This design was run with modified .lib files in place of the original ASAP7 PDK's. Gate delays, capacitances and power were changed (see the excerpt below), so these are not the results of the original ASAP7. The PDK's .lef, .gds and wire RC files are unchanged.

<file path="config.mk">
export PLATFORM = asap7
export DESIGN_NAME = axil_read_config_bridge_flat
export DESIGN_NICKNAME = d
export VERILOG_FILES = /design/src/rtl/axil_read_config_bridge_if.sv /design/src/rtl/axil_read_config_bridge.sv /design/src/flat_wrapper.sv
export SDC_FILE = /design/constraint.sdc
export NUM_CORES = 1
export LEC_CHECK = 0
export BC_NLDM_LIB_FILES = /design/modified/asap7sc7p5t_AO_RVT_FF_nldm_211120.lib /design/modified/asap7sc7p5t_INVBUF_RVT_FF_nldm_220122.lib /design/modified/asap7sc7p5t_OA_RVT_FF_nldm_211120.lib /design/modified/asap7sc7p5t_SIMPLE_RVT_FF_nldm_211120.lib /design/modified/asap7sc7p5t_SEQ_RVT_FF_nldm_220123.lib
export BUFFER_PORTS_ARGS = -buffer_cell BUFx2_ASAP7_75t_R
export CAP_MARGIN = 20
export CORE_ASPECT_RATIO = 0.6
export CORE_UTILIZATION = 52
export CORNER = BC
export DETAILED_ROUTE_END_ITERATION = 7
export PLACE_DENSITY = 0.82
export SYNTH_ARGS = -nofsm -noshare
export SYNTH_HDL_FRONTEND = slang
export SYNTH_SLANG_ARGS = --single-unit
</file>
<file path="constraint.sdc">
# times in ps, capacitances in fF
create_clock -name clk -period 220 [get_ports clk]
set_input_delay 33 -clock clk [delete_from_list [all_inputs] [get_ports clk]]
set_output_delay 33 -clock clk [all_outputs]
set_load 5 [all_outputs]
</file>
<file path="src/rtl/axil_read_config_bridge_if.sv">
`default_nettype none
// ============================================================================
//  Module      : read_config_i
//  Description : Request/response interface between the AXI-Lite read bridge
//                and the read config splitter. Addresses are word indices.
//  Revision    : 1.0 - initial release
// ============================================================================
interface read_config_i #(
  parameter int ADDR_BITS = 30,
  parameter int DATA_BITS = 32
);
  logic [ADDR_BITS-1:0] read_addr;
  logic                 read_valid;
  logic                 read_ready;
  logic [DATA_BITS-1:0] resp_data;
  logic                 resp_error;
  logic                 resp_valid;
  logic                 resp_ready;

  // Bridge side: issues requests, accepts responses
  modport m (
    output read_addr, read_valid, resp_ready,
    input  read_ready, resp_data, resp_error, resp_valid
  );

  // Splitter side: accepts requests, returns responses
  modport s (
    input  read_addr, read_valid, resp_ready,
    output read_ready, resp_data, resp_error, resp_valid
  );
endinterface
`default_nettype wire

</file>
<file path="src/rtl/axil_read_config_bridge.sv">
`default_nettype none
// ============================================================================
//  Module      : axil_read_config_bridge
//  Description : AXI-Lite read slave that forwards aligned reads to a word
//                addressed request/response port, tracks outstanding reads,
//                answers misaligned reads in order with SLVERR and counts
//                returned SLVERR beats.
//  Revision    : 1.0 - initial release
// ============================================================================
module axil_read_config_bridge #(
  parameter int MAX_OUTSTANDING = 4,
  parameter int AXIL_ADDR_BITS  = 32,
  parameter int AXIL_DATA_BITS  = 32
) (
  input  logic                      clk,
  input  logic                      rst,
  input  logic [AXIL_ADDR_BITS-1:0] s_araddr,
  input  logic                      s_arvalid,
  output logic                      s_arready,
  output logic [AXIL_DATA_BITS-1:0] s_rdata,
  output logic [1:0]                s_rresp,
  output logic                      s_rvalid,
  input  logic                      s_rready,
  read_config_i.m                   out,
  output logic [15:0]               err_count
);

  localparam int              CNT_W         = $clog2(MAX_OUTSTANDING + 1);
  localparam int              WORD_W        = AXIL_ADDR_BITS - 2;
  localparam logic [CNT_W-1:0] C_MAX_CNT    = CNT_W'(MAX_OUTSTANDING);
  localparam logic [1:0]      C_RESP_OKAY   = 2'b00;
  localparam logic [1:0]      C_RESP_SLVERR = 2'b10;

  logic                      req_valid_q, req_valid_d;
  logic [WORD_W-1:0]         req_addr_q,  req_addr_d;
  logic [CNT_W-1:0]          cnt_q,       cnt_d;
  logic                      pend_err_q,  pend_err_d;
  logic                      rvalid_q,    rvalid_d;
  logic [AXIL_DATA_BITS-1:0] rdata_q,     rdata_d;
  logic [1:0]                rresp_q,     rresp_d;
  logic [15:0]               err_count_q, err_count_d;

  logic w_aligned, w_ar_fire, w_issue, w_out_free, w_emit_local;
  logic w_resp_ready, w_resp_fire, w_dec, w_r_fire;

  // Handshake qualifiers; a local error is emitted only once every earlier read has drained
  always_comb begin
    w_aligned    = (s_araddr[1:0] == 2'b00);
    w_out_free   = !rvalid_q || s_rready;
    w_emit_local = pend_err_q && (cnt_q == '0) && !req_valid_q && w_out_free;
    w_resp_ready = !rst && w_out_free && !w_emit_local;
    s_arready    = !rst && !req_valid_q && (cnt_q < C_MAX_CNT) && !pend_err_q;
    w_ar_fire    = s_arvalid && s_arready;
    w_issue      = !rst && req_valid_q && out.read_ready;
    w_resp_fire  = out.resp_valid && w_resp_ready;
    w_dec        = w_resp_fire && (cnt_q != '0);
    w_r_fire     = !rst && rvalid_q && s_rready;
  end

  // Next-state for request register, outstanding counter, error flag and R register
  always_comb begin
    req_valid_d = req_valid_q;
    req_addr_d  = req_addr_q;
    pend_err_d  = pend_err_q;
    cnt_d       = cnt_q;
    rvalid_d    = rvalid_q;
    rdata_d     = rdata_q;
    rresp_d     = rresp_q;
    err_count_d = err_count_q;

    if (w_ar_fire && w_aligned) begin
      req_valid_d = 1'b1;
      req_addr_d  = s_araddr[AXIL_ADDR_BITS-1:2];
    end else if (w_issue) begin
      req_valid_d = 1'b0;
    end

    if (w_ar_fire && !w_aligned) begin
      pend_err_d = 1'b1;
    end else if (w_emit_local) begin
      pend_err_d = 1'b0;
    end

    // Simultaneous issue and return leave the count unchanged; never underflow
    if (w_issue && !w_dec) begin
      cnt_d = cnt_q + 1'b1;
    end else if (!w_issue && w_dec) begin
      cnt_d = cnt_q - 1'b1;
    end

    if (w_emit_local) begin
      rvalid_d = 1'b1;
      rdata_d  = '0;
      rresp_d  = C_RESP_SLVERR;
    end else if (w_resp_fire) begin
      rvalid_d = 1'b1;
      rdata_d  = out.resp_data;
      rresp_d  = out.resp_error ? C_RESP_SLVERR : C_RESP_OKAY;
    end else if (s_rready) begin
      rvalid_d = 1'b0;
    end

    if (w_r_fire && (rresp_q == C_RESP_SLVERR) && (err_count_q != 16'hFFFF)) begin
      err_count_d = err_count_q + 16'd1;
    end
  end

  // State registers with synchronous reset
  always_ff @(posedge clk) begin
    if (rst) begin
      req_valid_q <= 1'b0;
      req_addr_q  <= '0;
      cnt_q       <= '0;
      pend_err_q  <= 1'b0;
      rvalid_q    <= 1'b0;
      rdata_q     <= '0;
      rresp_q     <= 2'b00;
      err_count_q <= 16'd0;
    end else begin
      req_valid_q <= req_valid_d;
      req_addr_q  <= req_addr_d;
      cnt_q       <= cnt_d;
      pend_err_q  <= pend_err_d;
      rvalid_q    <= rvalid_d;
      rdata_q     <= rdata_d;
      rresp_q     <= rresp_d;
      err_count_q <= err_count_d;
    end
  end

  // A downstream response with nothing outstanding is a protocol violation
  always_ff @(posedge clk) begin
    if (!rst && w_resp_fire) begin
      assert (cnt_q != '0);
    end
  end

  // Outputs are forced to their idle values for as long as reset is held
  assign s_rvalid       = rvalid_q && !rst;
  assign s_rdata        = rst ? '0 : rdata_q;
  assign s_rresp        = rst ? 2'b00 : rresp_q;
  assign err_count      = rst ? 16'd0 : err_count_q;
  assign out.read_valid = req_valid_q && !rst;
  assign out.read_addr  = rst ? '0 : req_addr_q;
  assign out.resp_ready = w_resp_ready;

endmodule
`default_nettype wire

</file>
<file path="src/flat_wrapper.sv">
// flat-port wrapper written by rule: the top's interface ports become plain ports
module axil_read_config_bridge_flat 
#(
  parameter int MAX_OUTSTANDING = 4,
  parameter int AXIL_ADDR_BITS  = 32,
  parameter int AXIL_DATA_BITS  = 32
)
  (clk, rst, s_araddr, s_arvalid, s_arready, s_rdata, s_rresp, s_rvalid, s_rready, err_count, out_read_addr, out_read_valid, out_resp_ready, out_read_ready, out_resp_data, out_resp_error, out_resp_valid);
  read_config_i #(.ADDR_BITS(30), .DATA_BITS(32)) out_i ();
  input  logic clk;
  input  logic rst;
  input  logic [AXIL_ADDR_BITS-1:0] s_araddr;
  input  logic s_arvalid;
  output logic s_arready;
  output logic [AXIL_DATA_BITS-1:0] s_rdata;
  output logic [1:0] s_rresp;
  output logic s_rvalid;
  input  logic s_rready;
  output logic [15:0] err_count;
  output wire logic [$bits(out_i.read_addr)-1:0] out_read_addr;
  output wire logic [$bits(out_i.read_valid)-1:0] out_read_valid;
  output wire logic [$bits(out_i.resp_ready)-1:0] out_resp_ready;
  input wire logic [$bits(out_i.read_ready)-1:0] out_read_ready;
  input wire logic [$bits(out_i.resp_data)-1:0] out_resp_data;
  input wire logic [$bits(out_i.resp_error)-1:0] out_resp_error;
  input wire logic [$bits(out_i.resp_valid)-1:0] out_resp_valid;
  assign out_read_addr = out_i.read_addr;
  assign out_read_valid = out_i.read_valid;
  assign out_resp_ready = out_i.resp_ready;
  assign out_i.read_ready = out_read_ready;
  assign out_i.resp_data = out_resp_data;
  assign out_i.resp_error = out_resp_error;
  assign out_i.resp_valid = out_resp_valid;
  axil_read_config_bridge #(.MAX_OUTSTANDING(MAX_OUTSTANDING), .AXIL_ADDR_BITS(AXIL_ADDR_BITS), .AXIL_DATA_BITS(AXIL_DATA_BITS)) u_core (.clk(clk), .rst(rst), .s_araddr(s_araddr), .s_arvalid(s_arvalid), .s_arready(s_arready), .s_rdata(s_rdata), .s_rresp(s_rresp), .s_rvalid(s_rvalid), .s_rready(s_rready), .out(out_i), .err_count(err_count));
endmodule
</file>
<file path="asap7_excerpts/config.mk">
# Excerpt of asap7/config.mk
# A value set with ?= is a default, which the design's own settings replace.
export DONT_USE_CELLS          = *x1p*_ASAP7* *xp*_ASAP7*
export DONT_USE_CELLS          += SDF* ICG*
export MIN_ROUTING_LAYER       ?= M2
export MIN_CLK_ROUTING_LAYER   ?= M4
export MAX_ROUTING_LAYER       ?= M7
</file>
<file path="asap7_excerpts/tech.lef">
# Excerpt of asap7/lef/asap7_tech_1x_201209.lef
LAYER M1
  TYPE ROUTING ;
  DIRECTION VERTICAL ;
  PITCH 0.036 ;
  WIDTH 0.018 ;
END M1
LAYER M2
  TYPE ROUTING ;
  DIRECTION HORIZONTAL ;
  WIDTH 0.018 ;
  PITCH 0.045 0.036 ;
END M2
LAYER M3
  TYPE ROUTING ;
  DIRECTION VERTICAL ;
  PITCH 0.036 ;
  WIDTH 0.018 ;
END M3
LAYER M4
  TYPE ROUTING ;
  DIRECTION HORIZONTAL ;
  PITCH 0.048 ;
  WIDTH 0.024 ;
END M4
LAYER M5
  TYPE ROUTING ;
  DIRECTION VERTICAL ;
  PITCH 0.048 ;
  WIDTH 0.024 ;
END M5
LAYER M6
  TYPE ROUTING ;
  DIRECTION HORIZONTAL ;
  PITCH 0.064 ;
  WIDTH 0.032 ;
END M6
LAYER M7
  TYPE ROUTING ;
  DIRECTION VERTICAL ;
  PITCH 0.064 ;
  WIDTH 0.032 ;
  TYPE ROUTING ;
  DIRECTION VERTICAL ;
END M7
# Excerpt of asap7/lef/asap7sc7p5t_28_R_1x_220121a.lef
SITE asap7sc7p5t
  CLASS CORE ;
  SIZE 0.054 BY 0.270 ;
END asap7sc7p5t
</file>
<file path="asap7_excerpts/setRC.tcl">
# Excerpt of asap7/setRC.tcl
# Resistance in kohm and capacitance in fF, per um of wire. Final timing uses extracted values instead.
set_layer_rc -layer M2 -resistance 4.62311E-02 -capacitance 1.84542E-01
set_layer_rc -layer M3 -resistance 3.63251E-02 -capacitance 1.53955E-01
set_layer_rc -layer M4 -resistance 2.03083E-02 -capacitance 1.89434E-01
set_layer_rc -layer M5 -resistance 1.93005E-02 -capacitance 1.71593E-01
set_layer_rc -layer M6 -resistance 1.18619E-02 -capacitance 1.76146E-01
set_layer_rc -layer M7 -resistance 1.25311E-02 -capacitance 1.47030E-01
set_wire_rc -signal -resistance 3.23151E-02 -capacitance 1.73323E-01
set_wire_rc -clock -resistance 5.13971E-02 -capacitance 1.44549E-01
</file>
<file path="asap7_excerpts/modified/cells.lib">
/* modified .lib (not the original values) */
/* Excerpt of the modified library that the flow read. It holds, for a selection of cell families,
   the type with the most total area after synthesis of run 1. It also covers part of the worst
   setup path after synthesis of run 1. Delay tables are given for some arcs of that path, cut to
   the rows and columns near its slews and loads. Where several tables fit an arc's edges, the
   slowest sets its delay; tables that set no delay on this path are left out. Further tables are
   examples, with their first few index points only. Units and nominal conditions, the same in each
   file, are given once. Everything else is left out. */
/* /design/modified/asap7sc7p5t_AO_RVT_FF_nldm_211120.lib (modified) */
library (asap7sc7p5t_AO_RVT_FF_nldm_211120) {
  delay_model : table_lookup;
  capacitive_load_unit (1,ff);
  leakage_power_unit : "1pW";
  time_unit : "1ps";
  voltage_unit : "1V";
  nom_voltage : 0.77;
  lu_table_template (delay_template_7x7_x1) {
    variable_1 : input_net_transition;
    variable_2 : total_output_net_capacitance;
  }
  power_lut_template (power_template_7x7_x1) {
    variable_1 : input_transition_time;
    variable_2 : total_output_net_capacitance;
  }
  cell (AO21x2_ASAP7_75t_R) {
    area : 0.10206;
    leakage_power () {
      value : 186.32;
    }
    pin (Y) {
      direction : output;
      function : "(A1 * A2) + (B)";
      internal_power () {
        related_pin : "B";
        when : "(!A1 * !A2)";
        rise_power (power_template_7x7_x1) {
          index_1 ("5, 10");
          index_2 ("1.44, 2.88, 5.76");
          values ( \
            "0.121503, 0.127586, 0.134002", \
            "0.115348, 0.120024, 0.12732" \
          );
        }
      }
    }
    pin (A1) {
      direction : input;
      capacitance : 0.762151;
    }
    pin (A2) {
      direction : input;
      capacitance : 0.781736;
    }
    pin (B) {
      direction : input;
      capacitance : 0.782048;
    }
  }
  cell (AO22x1_ASAP7_75t_R) {
    area : 0.13122;
    pin (Y) {
      direction : output;
      function : "(A1 * A2) + (B1 * B2)";
      timing () {
        related_pin : "A2";
        timing_sense : positive_unate;
        timing_type : combinational;
        when : "(A1 * !B1 * B2)";
        cell_rise (delay_template_7x7_x1) {
          index_1 ("5, 10, 20");
          index_2 ("0.72, 1.44");
          values ( \
            "20.313, 23.5208", \
            "22.1174, 25.3171", \
            "25.716, 28.9107" \
          );
        }
      }
    }
    pin (A1) {
      direction : input;
      capacitance : 0.510599;
    }
    pin (A2) {
      direction : input;
      capacitance : 0.554844;
    }
    pin (B1) {
      direction : input;
      capacitance : 0.540568;
    }
    pin (B2) {
      direction : input;
      capacitance : 0.573339;
    }
  }
}
/* /design/modified/asap7sc7p5t_INVBUF_RVT_FF_nldm_220122.lib (modified) */
library (asap7sc7p5t_INVBUF_RVT_FF_nldm_211120) {
  lu_table_template (delay_template_7x7_x1) {
    variable_1 : input_net_transition;
    variable_2 : total_output_net_capacitance;
  }
  cell (BUFx2_ASAP7_75t_R) {
    area : 0.0729;
    leakage_power () {
      value : 80.0203;
    }
    pin (Y) {
      direction : output;
      function : "A";
    }
    pin (A) {
      direction : input;
      capacitance : 0.605894;
    }
  }
  cell (BUFx6f_ASAP7_75t_R) {
    area : 0.1458;
    pin (Y) {
      direction : output;
      function : "A";
      timing () {
        related_pin : "A";
        timing_sense : positive_unate;
        timing_type : combinational;
        cell_fall (delay_template_7x7_x1) {
          index_1 ("5, 10, 20");
          index_2 ("5.76, 11.52");
          values ( \
            "11.8308, 14.27", \
            "13.3358, 15.7931", \
            "16.0954, 18.5076" \
          );
        }
      }
    }
    pin (A) {
      direction : input;
      capacitance : 1.39982;
    }
  }
  cell (INVx1_ASAP7_75t_R) {
    area : 0.04374;
    leakage_power () {
      value : 55.4475;
    }
    pin (Y) {
      direction : output;
      function : "!A";
      timing () {
        related_pin : "A";
        timing_sense : negative_unate;
        timing_type : combinational;
        cell_rise (delay_template_7x7_x1) {
          index_1 ("20, 40");
          index_2 ("0.72, 1.44, 2.88");
          values ( \
            "9.90243, 13.1722, 18.3247", \
            "13.2042, 17.5403, 24.4424" \
          );
        }
      }
    }
    pin (A) {
      direction : input;
      capacitance : 0.642693;
    }
  }
}
/* /design/modified/asap7sc7p5t_OA_RVT_FF_nldm_211120.lib (modified) */
library (asap7sc7p5t_OA_RVT_FF_nldm_211120) {
  lu_table_template (delay_template_7x7_x1) {
    variable_1 : input_net_transition;
    variable_2 : total_output_net_capacitance;
  }
  cell (OA211x2_ASAP7_75t_R) {
    area : 0.11664;
    leakage_power () {
      value : 142.831;
    }
    pin (Y) {
      direction : output;
      function : "(A1 * B * C) + (A2 * B * C)";
      timing () {
        related_pin : "A1";
        timing_sense : positive_unate;
        timing_type : combinational;
        cell_rise (delay_template_7x7_x1) {
          index_1 ("5, 10");
          index_2 ("1.44, 2.88, 5.76");
          values ( \
            "16.8423, 19.3518, 23.4966", \
            "18.0775, 20.5037, 24.6684" \
          );
        }
      }
    }
    pin (A1) {
      direction : input;
      capacitance : 0.541166;
    }
    pin (A2) {
      direction : input;
      capacitance : 0.570419;
    }
    pin (B) {
      direction : input;
      capacitance : 0.437017;
    }
    pin (C) {
      direction : input;
      capacitance : 0.447261;
    }
  }
}
/* /design/modified/asap7sc7p5t_SIMPLE_RVT_FF_nldm_211120.lib (modified) */
library (asap7sc7p5t_SIMPLE_RVT_FF_nldm_250407) {
  lu_table_template (delay_template_7x7) {
    variable_1 : input_net_transition;
    variable_2 : total_output_net_capacitance;
  }
  power_lut_template (power_template_7x7) {
    variable_1 : input_transition_time;
    variable_2 : total_output_net_capacitance;
  }
  cell (AND3x1_ASAP7_75t_R) {
    area : 0.08748;
    cell_leakage_power : 103.817;
    leakage_power () {
      value : 103.817;
    }
    pin (Y) {
      direction : output;
      function : "(A * B * C)";
      timing () {
        related_pin : "B";
        timing_sense : positive_unate;
        timing_type : combinational;
        cell_rise (delay_template_7x7) {
          index_1 ("20, 40, 80");
          index_2 ("0.72, 1.44, 2.88, 5.76");
          values ( \
            "14.8803, 16.8649, 20.2563, 26.3355", \
            "16.9324, 18.9707, 22.4395, 28.65", \
            "19.9367, 22.0154, 25.5154, 31.7349" \
          );
        }
      }
    }
    pin (A) {
      direction : input;
      capacitance : 0.633722;
    }
    pin (B) {
      direction : input;
      capacitance : 0.594074;
    }
    pin (C) {
      direction : input;
      capacitance : 0.626054;
    }
  }
  cell (FAx1_ASAP7_75t_R) {
    area : 0.20412;
    cell_leakage_power : 245.777;
    leakage_power () {
      value : 245.777;
    }
    pin (CON) {
      direction : output;
      function : "(!A * !B) + (!A * !CI) + (!B * !CI)";
      timing () {
        related_pin : "CI";
        timing_sense : negative_unate;
        timing_type : combinational;
        when : "(A * !B)";
        cell_fall (delay_template_7x7) {
          index_1 ("10, 20");
          index_2 ("0.72, 1.44, 2.88");
          values ( \
            "11.9411, 14.8824, 20.6208", \
            "14.7314, 17.7657, 23.5197" \
          );
        }
      }
    }
    pin (SN) {
      direction : output;
      function : "(A * B * !CI) + (A * !B * CI) + (!A * B * CI) + (!A * !B * !CI)";
    }
    pin (A) {
      direction : input;
      capacitance : 2.10458;
    }
    pin (B) {
      direction : input;
      capacitance : 2.30924;
    }
    pin (CI) {
      direction : input;
      capacitance : 1.70083;
    }
  }
  cell (NAND2x1_ASAP7_75t_R) {
    area : 0.08748;
    cell_leakage_power : 126.329;
    leakage_power () {
      value : 126.329;
    }
    pin (Y) {
      direction : output;
      function : "(!A) + (!B)";
      timing () {
        related_pin : "A";
        timing_sense : negative_unate;
        timing_type : combinational;
        cell_rise (delay_template_7x7) {
          index_1 ("5, 10");
          index_2 ("0.72, 1.44");
          values ( \
            "5.50601, 6.92761", \
            "6.66973, 8.09982" \
          );
        }
      }
    }
    pin (A) {
      direction : input;
      capacitance : 1.08977;
    }
    pin (B) {
      direction : input;
      capacitance : 1.09136;
    }
  }
  cell (NOR2x1_ASAP7_75t_R) {
    area : 0.08748;
    cell_leakage_power : 63.3046;
    leakage_power () {
      value : 63.3046;
    }
    pin (Y) {
      direction : output;
      function : "(!A * !B)";
      timing () {
        related_pin : "B";
        timing_sense : negative_unate;
        timing_type : combinational;
        cell_rise (delay_template_7x7) {
          index_1 ("10, 20, 40");
          index_2 ("5.76, 11.52");
          values ( \
            "17.3898, 29.7912", \
            "20.0439, 32.4699", \
            "25.2757, 37.8974" \
          );
        }
      }
      internal_power () {
        related_pin : "B";
        rise_power (power_template_7x7) {
          index_1 ("5, 10, 20");
          index_2 ("0.72, 1.44");
          values ( \
            "0.413772, 0.423334", \
            "0.40314, 0.41107", \
            "0.401261, 0.405285" \
          );
        }
      }
    }
    pin (A) {
      direction : input;
      capacitance : 1.1657;
    }
    pin (B) {
      direction : input;
      capacitance : 1.18148;
    }
  }
  cell (OR4x1_ASAP7_75t_R) {
    area : 0.10206;
    cell_leakage_power : 74.4362;
    leakage_power () {
      value : 74.4362;
    }
    pin (Y) {
      direction : output;
      function : "(A) + (B) + (C) + (D)";
      timing () {
        related_pin : "A";
        timing_sense : positive_unate;
        timing_type : combinational;
        cell_rise (delay_template_7x7) {
          index_1 ("5, 10, 20");
          index_2 ("0.72, 1.44");
          values ( \
            "7.55183, 9.11107", \
            "8.63085, 10.192", \
            "10.1182, 11.7105" \
          );
        }
      }
    }
    pin (A) {
      direction : input;
      capacitance : 0.867148;
    }
    pin (B) {
      direction : input;
      capacitance : 0.810011;
    }
    pin (C) {
      direction : input;
      capacitance : 0.808281;
    }
    pin (D) {
      direction : input;
      capacitance : 0.832185;
    }
  }
  cell (TIELOx1_ASAP7_75t_R) {
    area : 0.04374;
    cell_leakage_power : 1.49701;
    leakage_power () {
      value : 1.49701;
    }
    pin (L) {
      direction : output;
      function : "0";
    }
  }
  cell (XNOR2x2_ASAP7_75t_R) {
    area : 0.16038;
    cell_leakage_power : 191.413;
    leakage_power () {
      value : 191.413;
    }
    pin (Y) {
      direction : output;
      function : "(A * B) + (!A * !B)";
      timing () {
        related_pin : "B";
        timing_sense : non_unate;
        timing_type : combinational;
        cell_rise (delay_template_7x7) {
          index_1 ("5, 10, 20");
          index_2 ("1.44, 2.88, 5.76");
          values ( \
            "24.3365, 27.0642, 31.9386", \
            "26.0976, 28.8169, 33.6972", \
            "29.2588, 31.9764, 36.8604" \
          );
        }
      }
    }
    pin (A) {
      direction : input;
      capacitance : 1.01731;
    }
    pin (B) {
      direction : input;
      capacitance : 0.95348;
    }
  }
}
/* /design/modified/asap7sc7p5t_SEQ_RVT_FF_nldm_220123.lib (modified) */
library (asap7sc7p5t_SEQ_RVT_FF_nldm_220123) {
  lu_table_template (delay_template_7x7) {
    variable_1 : input_net_transition;
    variable_2 : total_output_net_capacitance;
  }
  power_lut_template (passive_power_template_7x1) {
    variable_1 : input_transition_time;
  }
  cell (DFFHQNx1_ASAP7_75t_R) {
    area : 0.2916;
    leakage_power () {
      value : 188.373;
    }
    pin (QN) {
      direction : output;
      function : "IQN";
      timing () {
        related_pin : "CLK";
        timing_sense : non_unate;
        timing_type : rising_edge;
        cell_rise (delay_template_7x7) {
          index_1 ("5, 10, 20");
          index_2 ("0.72, 1.44");
          values ( \
            "25.9913, 28.5564", \
            "27.2024, 29.7369", \
            "29.1766, 31.7433" \
          );
        }
      }
    }
    pin (CLK) {
      direction : input;
      capacitance : 0.553331;
      internal_power () {
        when : "(!D * !QN)";
        fall_power (passive_power_template_7x1) {
          index_1 ("5, 10, 20");
          values ( \
            "0.751836, 0.745767, 0.740366" \
          );
        }
      }
    }
    pin (D) {
      direction : input;
      capacitance : 0.658631;
    }
    ff (IQN,IQNN) {
      clocked_on : "CLK";
      next_state : "!D";
    }
  }
}
</file>
The following results are with the modified .lib, not the original.
-- After elaboration in Yosys (flattened, before gate mapping)
Cells that the tools add are included.
- bits in registers: 86
- input bits: 71
- output and inout bits: 84
- add/sub/neg operators: 3
- $lt $le $gt $ge: 1
- equal/unequal tests: 2
- mux-type cells: 16
- reduce and logical (&&, ||, !) cells: 39
- operator list (operator ; count):
    $mux 32 ; 1
    $mux 30 ; 1
    $logic_and 1x1->1 ; 21
    $add 16x1->16 const B ; 1
    $mux 16 ; 1
    $ne 16x16->1 const B ; 1
    $logic_not 1->1 ; 8
    $mux 2 ; 4
    $reduce_bool 2->1 ; 4
    $mux 1 ; 7
    $mux 3 ; 2
    $reduce_bool 3->1 ; 2
    $add 3x1->3 const B ; 1
    $logic_not 3->1 ; 1
    $lt 3x3->1 const B ; 1
    $sub 3x1->3 const B ; 1
    $eq 2x2->1 const B ; 1
    $logic_not 2->1 ; 1
    $reduce_or 2->1 ; 1
    $logic_or 1x1->1 ; 1

-- Depth between registers and ports, before layout
Gate-level depths: netlist of run 1.
- word-level depth: 11
- gate-level depth with buffers: 9
- depth with buffers taken out: 9

-- Worst setup path before layout of run 1
No wires, ideal clock.
- path kind: input -> register
- start: input rst
- end: register u_core.cnt_q[2]
- setup time: 11.4 ps
- arrival: 193.0 ps
- required time: 208.6 ps
- path slack: 15.5 ps
- stages on the path: 9
- cell sequence: BUFx6f -> NOR2x1 -> AND3x1 -> FAx1 -> INVx1 -> AND5x1 -> AO22x1 -> XNOR2x2 -> AND2x2
- elaborated cells between the ends (all ways): 13
- classes of those cells: 1 x mux; 12 x reduce/logical
- RTL lines (what ; RTL line ; source):
    start: declaration ; flat_wrapper.sv:11 ; input logic rst;
    $logic_not 1->1 * ; - ;
    $logic_and 1x1->1 * ; - ;
    via out_read_valid ; flat_wrapper.sv:21 ; output wire logic [$bits(out_i.read_valid)-1:0] out_read_valid;
    $logic_and 1x1->1 * ; axil_read_config_bridge.sv:54 ; w_issue = !rst && req_valid_q && out.read_ready;
    $logic_not 1->1 ; axil_read_config_bridge.sv:87 ; end else if (!w_issue && w_dec) begin
    $logic_and 1x1->1 ; axil_read_config_bridge.sv:87 ;
    $reduce_bool 2->1 (no line) ; - ;
    end signal: assignment ; axil_read_config_bridge.sv:122 ; cnt_q <= cnt_d;
    end: declaration ; axil_read_config_bridge.sv:36 ; logic [CNT_W-1:0] cnt_q, cnt_d;
Mark *: on every way through the listed nets, which the timed path passes. The rest lies on a longest branch.
A chain may end at the register's enable or synchronous reset.

-- Worst setup path in the final report of run 1
- start: input rst
- end: output out_read_addr[25]
- longest elaborated chain between the ends: 1
- ends and longest elaborated chain (what ; RTL line ; source):
    $mux 30 ; axil_read_config_bridge.sv:144 ; assign out.read_addr = rst ? '0 : req_addr_q;
    end: declaration ; flat_wrapper.sv:20 ; output wire logic [$bits(out_i.read_addr)-1:0] out_read_addr;
No other way between the ends.

-- Use of the excerpt's cells after synthesis of run 1
- instances and area (cell ; count ; area (um^2)):
    DFFHQNx1 ; 85 ; 24.786
    NOR2x1 ; 88 ; 7.698
    AO21x2 ; 30 ; 3.062
    OA211x2 ; 21 ; 2.449
    AND3x1 ; 27 ; 2.362
    NAND2x1 ; 24 ; 2.100
    BUFx2 ; 22 ; 1.604
    INVx1 ; 25 ; 1.094
    OR4x1 ; 7 ; 0.714
    XNOR2x2 ; 3 ; 0.481
    BUFx6f ; 3 ; 0.437
    FAx1 ; 1 ; 0.204
    AO22x1 ; 1 ; 0.131
    TIELOx1 ; 1 ; 0.044
    other types (23) ; 108 ; 13.209
    total ; 446 ; 60.376

-- Slew, load and delay along the worst setup path after synthesis of run 1
No wires, ideal clock.
- path kind: input -> register
- arrival at the input port: 33.0 ps
- arcs (cell ; pins ; transitions ; input slew (ps) ; output load (fF) ; cell delay (ps)):
    BUFx6f ; A->Y ; fall->fall ; 0.0 ; 11.46 ; 12.7
    NOR2x1 ; B->Y ; fall->rise ; 11.7 ; 8.09 ; 22.8
    AND3x1 ; B->Y ; rise->rise ; 42.0 ; 1.70 ; 19.7
    FAx1 ; CI->CON ; rise->fall ; 11.7 ; 1.23 ; 14.5
    INVx1 ; A->Y ; fall->rise ; 25.0 ; 0.50 ; 9.7
    AND5x1 ; C->Y ; rise->rise ; 11.3 ; 0.55 ; 21.8
    AO22x1 ; A2->Y ; rise->rise ; 8.6 ; 0.95 ; 22.7
    XNOR2x2 ; B->Y ; rise->rise ; 13.2 ; 0.56 ; 25.4
    AND2x2 ; B->Y ; rise->rise ; 7.9 ; 0.66 ; 10.7
- arrival: 193.0 ps
- required time: 208.6 ps
- path slack: 15.5 ps

The following results are with the modified .lib, not the original.
==> results.py, run 1 <==
metrics = {
    "final_layout": {
        "layout.nets": 666,
        "layout_commonest_cell": "BUFx2",
        "areaGrowthSynthToFinish_pct": 23.1,
        "fillers": 591,
        "multi_input_area_um2": 31.0,
        "antenna_cells": 0,
        "fin_util": 0.661,
        "layout_common_cells": "BUFx2, NOR2x1, DFFHQNx1, NOR3x1, AO21x2",
        "seq_area_um2": 24.8,
        "layout-drive-gt1-share": 0.444,
    },
    "synth": {
        "synth_nets": 518,
        "synth_ff_type": "DFFHQNx1",
        "seq_area_frac_synth": 0.411,
        "syn_inst": 446,
        "ys_async_sr_fraction": 0,
        "yosysWarnings": 1,
        "syn_avg_cell_area_um2": 0.135,
        "syn_area_um2": 60.4,
        "synth_seq_cells": 85,
        "ys_types": 37,
    },
    "clock_network": {
        "cts_max_path_buffers": 2,
        "clk_pin_slew_ps": 21,
        "ctsHtreeMaxLevel": 3,
        "numClockSinks": 85,
        "worstSkewPairLatency_ps": 43,
        "cts_resized": 0,
        "clock-root-buffer": "BUFx4",
        "cts_setup_buffers": 0,
        "cts_tree": "done",
        "ctsHoldBuffers": 0,
        "numCtsBuffers": 9,
    },
    "grt": {
        "track_usage": 0.0904,
        "grt_max_degree": 67,
        "grt_pass1_vias": 4328,
        "busiest_layer": "M2",
        "grtUsagem3": 0.169,
        "grt_use_m2": 0.195,
        "m4_usage": 0.0442,
        "gr-total-overflow": 0,
        "grt_first_pass_wirelength_um": 1960,
    },
    "hold_path": {
        "min_from": "out_resp_data[10]",
        "holdPathStages": 2,
        "hold_end": "u_core.rdata_q[10]",
        "min_path_type": "primary input to register",
    },
    "pwr": {
        "vdd_drop_max_uv": 7040,
        "p_leak_nw": 57.1,
        "p_total_mw": 1.28,
        "power_density_mw_per_mm2": 17200,
    },
    "job": {
        "maxCapViolCount": 0,
    },
    "status": {
        "status": "finished, final reports clean",
    },
    "timing": {
        "whs_ps": 6.27,
        "tightestPinTransition_ps": 180,
        "fin_tns_setup_ps": 0,
        "rsz0062_at_grt": "no",
        "finClkSkew_ps": 3.66,
        "slew_headroom": 0.439,
        "finalSetupViolCount": 0,
        "fmax_mhz": 4900,
        "report.final.hold_viol_count": 0,
        "final.period_utilization": 0.927,
        "fin_crit_ps": 204,
        "report.final.slew_viol_count": 0,
    },
    "drt": {
        "ant_nets": 0,
        "totalWireLength_um": 1210,
        "wl_per_cell_um": 1.84,
        "drt-initial-drc-count": 161,
        "avgViaCountPerCell": 6.59,
        "route.detailed.drc": 0,
        "drt_pass1_iterations": 4,
        "vias": 4342,
    },
    "setup_path": {
        "ff2ff_setup_slack_ps": 22,
        "cp_data_arrival_time_ps": 171,
        "rr_endpoint": "u_core.cnt_q[2]",
        "crit_type": "primary input to output port",
        "critPathMaxFanout": 66,
        "cp-end-kind": "output port",
        "cp-start-kind": "primary input",
        "cp_data_required_time_ps": 187,
        "rr_startpoint": "u_core.cnt_q[1]",
        "reg2reg_depth": 9,
    },
    "placed_design": {
        "place_hpwl_um": 947,
        "place_congestion": 0.543,
        "io_buffers": 153,
    },
    "floorplan": {
        "die_y_um": 10.3,
        "num_rows": 30,
        "die_area_um2": 165,
        "fp.coreArea_um2": 112,
        "pin_count": 155,
        "initial_core_util": 0.537,
        "die_w_um": 15.9,
    },
}
[cells in the mapped netlist (2+ instances only)]
master | count | area share
AO21x1 | 22 | 0.032
OR4x1 | 7 | 0.012
NAND2x1 | 24 | 0.035
OAI21x1 | 6 | 0.012
DFFHQNx1 | 85 | 0.41
NOR2x1 | 88 | 0.13
OR3x1 | 5 | 0.0072
AND4x1 | 2 | 0.0034
INVx1 | 25 | 0.018
OA21x2 | 4 | 0.0068
AND2x2 | 8 | 0.012
BUFx12f | 3 | 0.013
BUFx6f | 3 | 0.0072
OR5x1 | 3 | 0.0058
BUFx2 | 22 | 0.027
OR2x2 | 6 | 0.0087
AO21x2 | 30 | 0.051
OA211x2 | 21 | 0.041
AND3x1 | 27 | 0.039
XNOR2x2 | 3 | 0.0080
BUFx3 | 6 | 0.0087
NOR3x1 | 31 | 0.082
[layer usage]
layer / up-vias / wire [um]
M3: 261 / 554
M4: 118 / 117
M7: - / 0
M1: 1786 / -
M5: 0 / 79
M2: 2177 / 460
M6: 0 / 0
[layout make-up]
type / instances / share of cell area
multi-input combinational: 300 / 0.417
tie: 1 / 0.000589
tap: 60 / 0.0235
clock buffer: 10 / 0.0182
sequential: 85 / 0.334
timing repair buffer: 171 / 0.178
clock inverter: 6 / 0.0131
inverter: 26 / 0.0159
[flip-flops by register name, indices dropped and copies added (netlist names)]
name,flops
u_core.pend_err_q,1
u_core.rdata_q,32
u_core.cnt_q,3
u_core.err_count_q,16
u_core.rresp_q,1
u_core.rvalid_q,1
u_core.req_addr_q,30
u_core.req_valid_q,1
[per-stage QoR]
step | setup WS, ps | cells | area, um^2
after global routing | 11.3 | 659 | 74.3
final | 16.0 | 659 | 74.3
after CTS | 17.3 | 659 | 74.3
after detailed placement | 10.1 | 643 | 72.0
after floorplan | 15.5 | 446 | 60.4
after global placement | 16.0 | 643 | 72.0
[power breakdown]
group	switching [mW]	internal, mW
registers	0.0280	0.644
clock network	0.235	0.165
logic	0.128	0.0825
total	0.390	0.891
[how the worst max path moves through the flow]
stage | startpoint | to | slack, ps | depth (start not counted)
floorplan | rst | u_core.cnt_q[2] | 16 | 9
global placement | out_resp_valid | u_core.cnt_q[2] | 16 | 10
detailed placement | out_resp_valid | u_core.cnt_q[2] | 10 | 10
CTS | u_core.rvalid_q | out_resp_ready | 17 | 5
global route | u_core.rvalid_q | out_resp_ready | 11 | 5
finish | rst | out_read_addr[25] | 16 | 4
[logic make-up (layout without fill, tap and decap cells)]
family / after synthesis / after routing / share of synthesized area
buffers and inverters: 60 / 213 / 0.0751
flip-flops: 85 / 85 / 0.411
XOR/XNOR: 4 / 4 / 0.0106
other: 1 / 1 / 0.000724
AO/OA/AOI/OAI: 88 / 88 / 0.155
AND/OR/NAND/NOR: 207 / 207 / 0.345
adder cells (fa/ha/maj): 1 / 1 / 0.00338
[worst max-delay path: stages]
cell	delay (ps)
BUFx3	17
BUFx6f	29
NOR2x1	17
BUFx2	21
Note: power is estimated with default switching activity, not from simulation.
==> inputs of run 2 (changes only) <==
- clock period: 220 -> 190 ps (I/O delays scaled with it)
The following results are with the modified .lib, not the original.
==> results.py, run 2 (synthesis results as in run 1) <==
metrics = {
    "status": {
        "status": "finished, final reports clean",
    },
    "final_layout": {
        "layout_commonest_cell": "BUFx2",
        "antenna_cells": 0,
        "reg_top3": "u_core.rdata_q: 32 flops, u_core.req_addr_q: 30 flops, u_core.err_count_q: 16 flops",
        "layout.nets": 680,
        "largest_reg_flops": 32,
        "areaGrowthSynthToFinish_pct": 24.5,
        "fillers": 585,
        "layout-drive-gt1-share": 0.467,
        "top_register": "u_core.rdata_q",
        "layout_common_cells": "BUFx2, NOR2x1, DFFHQNx1, NOR3x1, AO21x2",
    },
    "setup_path": {
        "setup.worst_path.start": "u_core.cnt_q[1]",
        "critPathMaxFanout": 3,
        "cp_data_required_time_ps": 228,
        "cp-start-kind": "register",
        "rr_startpoint": "u_core.cnt_q[1]",
        "ff2ff_setup_slack_ps": 2,
        "crit_type": "register to register",
        "cp_data_arrival_time_ps": 226,
        "cp-end-kind": "register",
    },
    "drt": {
        "avgViaCountPerCell": 6.67,
        "ant_nets": 0,
        "drt-initial-drc-count": 106,
        "vias": 4489,
        "drt_pass1_iterations": 4,
        "wl_per_cell_um": 1.81,
        "totalWireLength_um": 1220,
        "route.detailed.drc": 0,
    },
    "pwr": {
        "combinationalPowerShare": 0.172,
        "power_density_mw_per_mm2": 19600,
        "clkPwrFrac": 0.300,
        "vdd_drop_max_uv": 5850,
        "p_leak_nw": 58.5,
        "seqPwrFrac": 0.529,
        "p_total_mw": 1.47,
        "internal_power_mw": 1.05,
        "swShare": 0.289,
        "power_switching_uw": 427,
    },
    "placed_design": {
        "io_buffers": 153,
        "pre_cts_slack_ps": -12.8,
        "place_congestion": 0.546,
        "place_hpwl_um": 952,
    },
    "timing": {
        "report.final.slew_viol_count": 0,
        "rsz0062_at_grt": "yes",
        "finalSetupViolCount": 0,
        "slew_headroom": 0.492,
        "tightestPinTransition_ps": 163,
        "fin_crit_ps": 188,
        "report.final.hold_viol_count": 0,
        "finClkSkew_ps": 2.58,
        "fin_ws_ps": 2.43,
        "final.period_utilization": 0.987,
        "fmax_mhz": 5330,
    },
    "clock_network": {
        "clock-root-buffer": "BUFx4",
        "cts_tree": "done",
        "numClockSinks": 85,
        "numCtsBuffers": 9,
        "cts_max_path_buffers": 2,
        "clk_pin_slew_ps": 18,
        "ctsHtreeMaxLevel": 3,
        "worstSkewPairLatency_ps": 42,
    },
    "floorplan": {
        "die_w_um": 15.9,
        "pin_count": 155,
        "num_rows": 30,
        "die_y_um": 10.3,
        "initial_core_util": 0.537,
        "fp.coreArea_um2": 112,
        "die_area_um2": 165,
    },
    "grt": {
        "grt_first_pass_wirelength_um": 1990,
        "gr-total-overflow": 0,
        "grt_pass1_vias": 4378,
        "track_usage": 0.0924,
        "grt_max_degree": 66,
    },
    "job": {
        "maxCapViolCount": 0,
    },
    "hold_path": {
        "min_from": "out_resp_data[8]",
        "min_path_type": "primary input to register",
    },
}
[run 2: changes by cell type in the layout (fill, tap and decap cells not counted), moves of 2 or more]
cell / previous run / this run
BUFx2: 152 / 155
DFFHQNx2: 0 / 2
BUFx3: 11 / 26
DFFHQNx1: 85 / 83
BUFx6f: 8 / 6
CKINVDCx5p33: 2 / 0
[run 2: stage by stage]
step / hold slack [ps] / cells / instance area, um^2 / TNS, ps / utilization
after floorplan: 34.9 / 446 / 60.5 / -7.09 / -
after global placement: 36.4 / 651 / 72.7 / -9.24 / 0.646
after detailed placement: 36.8 / 651 / 72.7 / -21.4 / 0.646
after CTS: 1.98 / 669 / 74.7 / 0 / 0.664
after global routing: 0.463 / 673 / 75.2 / -3.67 / 0.669
final: 3.49 / 673 / 75.2 / 0 / 0.669
[run 2: critical path: stages, from the launching register on]
cell and delay (ps):
DFFHQNx2 35, AND3x4 17, OR4x1 19, AND3x1 12, FAx1 18, INVx1 10
AND5x1 13, AO22x2 24, XNOR2x2 25, AND2x2 11
[run 2: area by class of cell]
| cell class | instances | area (um^2) | area share |
|---|---|---|---|
| Tie cell | 1 | 0.0437 | 0.000582 |
| Timing Repair Buffer | 185 | 14.3 | 0.191 |
| Sequential cell | 85 | 24.8 | 0.330 |
| Tap cell | 60 | 1.75 | 0.0233 |
| Clock buffer | 13 | 1.57 | 0.0209 |
| Clock inverter | 3 | 0.248 | 0.00330 |
| Multi-Input combinational cell | 300 | 31.2 | 0.415 |
| Inverter | 26 | 1.18 | 0.0157 |
[run 2: final timing paths]
path,endpoint,depth (start not counted)
setup / recovery,u_core.cnt_q[2],9
hold / removal,u_core.rdata_q[8],2
setup reg to reg,u_core.cnt_q[2],9
hold reg to reg,u_core.err_count_q[14],1
[run 2: power by group through the flow]
stage / combinational (mW) / sequential (mW) / clock (mW)
final: 0.253 / 0.779 / 0.442
after global routing: 0.265 / 0.780 / 0.469
after CTS: 0.250 / 0.779 / 0.448
after detailed placement: 0.248 / 0.805 / 0
after global placement: 0.245 / 0.804 / 0
after floorplan: 0.179 / 0.804 / 0
[run 2: timing repair]
item,in CTS,in global routing
setup buffers,2,3
hold buffers,0,1
endpoints found under the hold margin,0,1
setup endpoints to repair,2,2
pin swaps,2,4
resized for setup,2,3
[run 2: routing by layer]
layer,part of all wire,vias up,track usage,wire length (um)
M3,0.46,266,0.173,557
M4,0.10,122,0.0442,127
M7,0,-,0,0
M2,0.37,2287,0.199,446
M6,0,0,0,0
M1,-,1814,-,-
M5,0.069,0,0.0396,84
==> inputs of run 3 (changes only) <==
- BUFFER_PORTS_ARGS: -buffer_cell BUFx2_ASAP7_75t_R -> unset
- CORE_UTILIZATION: 52 -> 40
- DONT_BUFFER_PORTS: unset -> 1
- PLACE_DENSITY: 0.82 -> unset
The following results are with the modified .lib, not the original.
==> results.py, run 3 (synthesis results as in run 1) <==
metrics = {
    "status": {
        "status": "finished, final reports clean",
    },
    "pwr": {
        "p_leak_nw": 53.5,
        "p_total_mw": 1.43,
        "power_density_mw_per_mm2": 20800,
        "combinationalPowerShare": 0.142,
        "seqPwrFrac": 0.543,
        "vdd_drop_max_uv": 5050,
        "power_switching_uw": 399,
        "swShare": 0.279,
        "internal_power_mw": 1.03,
        "clkPwrFrac": 0.315,
    },
    "timing": {
        "finalSetupViolCount": 0,
        "slew_headroom": 0.330,
        "whs_ps": 2.44,
        "report.final.slew_viol_count": 0,
        "final.period_utilization": 0.995,
        "report.final.hold_viol_count": 0,
        "fin_ws_ps": 0.990,
        "tightestPinTransition_ps": 214,
        "fmax_mhz": 5290,
        "rsz0062_at_grt": "yes",
        "fin_crit_ps": 189,
        "finClkSkew_ps": 3.08,
    },
    "final_layout": {
        "layout.nets": 591,
        "final_cell_area_um2": 68.9,
        "layout_commonest_cell": "NOR2x1",
        "largest_reg_flops": 32,
        "areaGrowthSynthToFinish_pct": 14.2,
        "fin_cells": 592,
        "antenna_cells": 0,
        "layout_common_cells": "NOR2x1, DFFHQNx1, BUFx2, NOR3x1, AO21x2",
        "top_register": "u_core.rdata_q",
        "reg_top3": "u_core.rdata_q: 32 flops, u_core.req_addr_q: 30 flops, u_core.err_count_q: 16 flops",
        "layout-drive-gt1-share": 0.376,
    },
    "setup_path": {
        "cp-end-kind": "register",
        "cp_data_required_time_ps": 228,
        "critPathMaxFanout": 3,
        "cp_data_arrival_time_ps": 227,
        "cp-start-kind": "register",
        "crit_type": "register to register",
    },
    "placed_design": {
        "pre_cts_slack_ps": -0.880,
        "place_congestion": 0.549,
        "dp.cells": 505,
        "place_hpwl_um": 884,
        "io_buffers": 0,
        "place_area_um2": 61.6,
    },
    "drt": {
        "drt_pass1_iterations": 4,
        "avgViaCountPerCell": 6.95,
        "route.detailed.drc": 0,
        "wl_m3_um": 520,
        "wl_m2_um": 495,
        "drt-initial-drc-count": 139,
        "wl_per_cell_um": 2.05,
        "wl_m4_um": 113,
        "vias": 4114,
        "totalWireLength_um": 1210,
        "ant_nets": 0,
    },
    "grt": {
        "track_usage": 0.0711,
        "gr-total-overflow": 0,
        "grt_pass1_vias": 4043,
        "grt_first_pass_wirelength_um": 1940,
        "grt_max_degree": 119,
    },
    "hold_path": {
        "min_path_type": "primary input to register",
    },
    "floorplan": {
        "initial_core_util": 0.416,
        "die_w_um": 17.9,
        "pin_count": 155,
        "die_area_um2": 206,
        "num_rows": 34,
        "die_y_um": 11.5,
        "fp.coreArea_um2": 145,
    },
    "clock_network": {
        "ctsHtreeMaxLevel": 3,
        "clk_pin_slew_ps": 20,
        "cts_tree": "done",
        "numCtsBuffers": 9,
        "numClockSinks": 85,
        "clock-root-buffer": "BUFx4",
        "cts_max_path_buffers": 2,
        "worstSkewPairLatency_ps": 43,
    },
    "job": {
        "maxCapViolCount": 0,
    },
}
-- run 3: cell types whose count changed in the layout (fill, tap and decap cells not counted), sizes merged --
cell / change
BUF: -89
-- run 3: routing by layer --
layer  part of all wire  vias up  track usage
M2                 0.41     2112        0.160
M3                 0.43      251        0.127
M1                    -     1636            -
M6                    0        0            0
M7                    0        -            0
M5                0.069        0       0.0295
M4                0.093      115       0.0348
-- run 3: through the flow --
| stage | TNS [ps] | utilization |
|---|---|---|
| floorplan | -7.09 | - |
| global placement | 0 | 0.424 |
| detailed placement | -0.880 | 0.424 |
| CTS | 0 | 0.471 |
| global route | -1.85 | 0.475 |
| finish | 0 | 0.475 |
-- run 3: final timing paths --
kind	from	to	slack (ps)	depth (start not counted)
worst max-delay path	u_core.cnt_q[0]	u_core.cnt_q[2]	1	9
worst min-delay path	out_resp_data[16]	u_core.rdata_q[16]	2	2
worst min register to register	u_core.err_count_q[15]	u_core.err_count_q[14]	37	1
worst max register to register	u_core.cnt_q[0]	u_core.cnt_q[2]	1	9
-- run 3: power groups by stage --
stage	Combinational [mW]	Sequential, mW	Clock (mW)
after floorplan	0.179	0.804	0
after global placement	0.166	0.804	0
after detailed placement	0.167	0.804	0
after CTS	0.200	0.778	0.461
after global routing	0.215	0.780	0.477
final	0.204	0.778	0.452
-- run 3: final cells by class --
type / count / area [um^2]
Multi-Input combinational cell: 300 / 31.3
Timing Repair Buffer: 96 / 7.79
Clock buffer: 13 / 1.62
Clock inverter: 3 / 0.233
Tie cell: 1 / 0.0437
Sequential cell: 85 / 24.8
Fill cell: 730 / 76.3
Tap cell: 68 / 1.98
Inverter: 26 / 1.18
-- run 3: worst max-delay path, cell delays in order, from the launching register on --
cell	delay, ps
DFFHQNx2	35
AND3x4	16
OR4x1	21
AND3x1	13
FAx1	18
INVx1	9
AND5x1	13
AO22x2	24
XNOR2x2	24
AND2x2	11
-- run 3: timing repair --
item,4_1_cts,5_1_grt
setup buffers,1,4
hold endpoints to repair,65,0
pin swaps,0,5
gates cloned,0,0
gates resized for setup,1,2
setup endpoints to repair,1,2
hold buffers,66,0
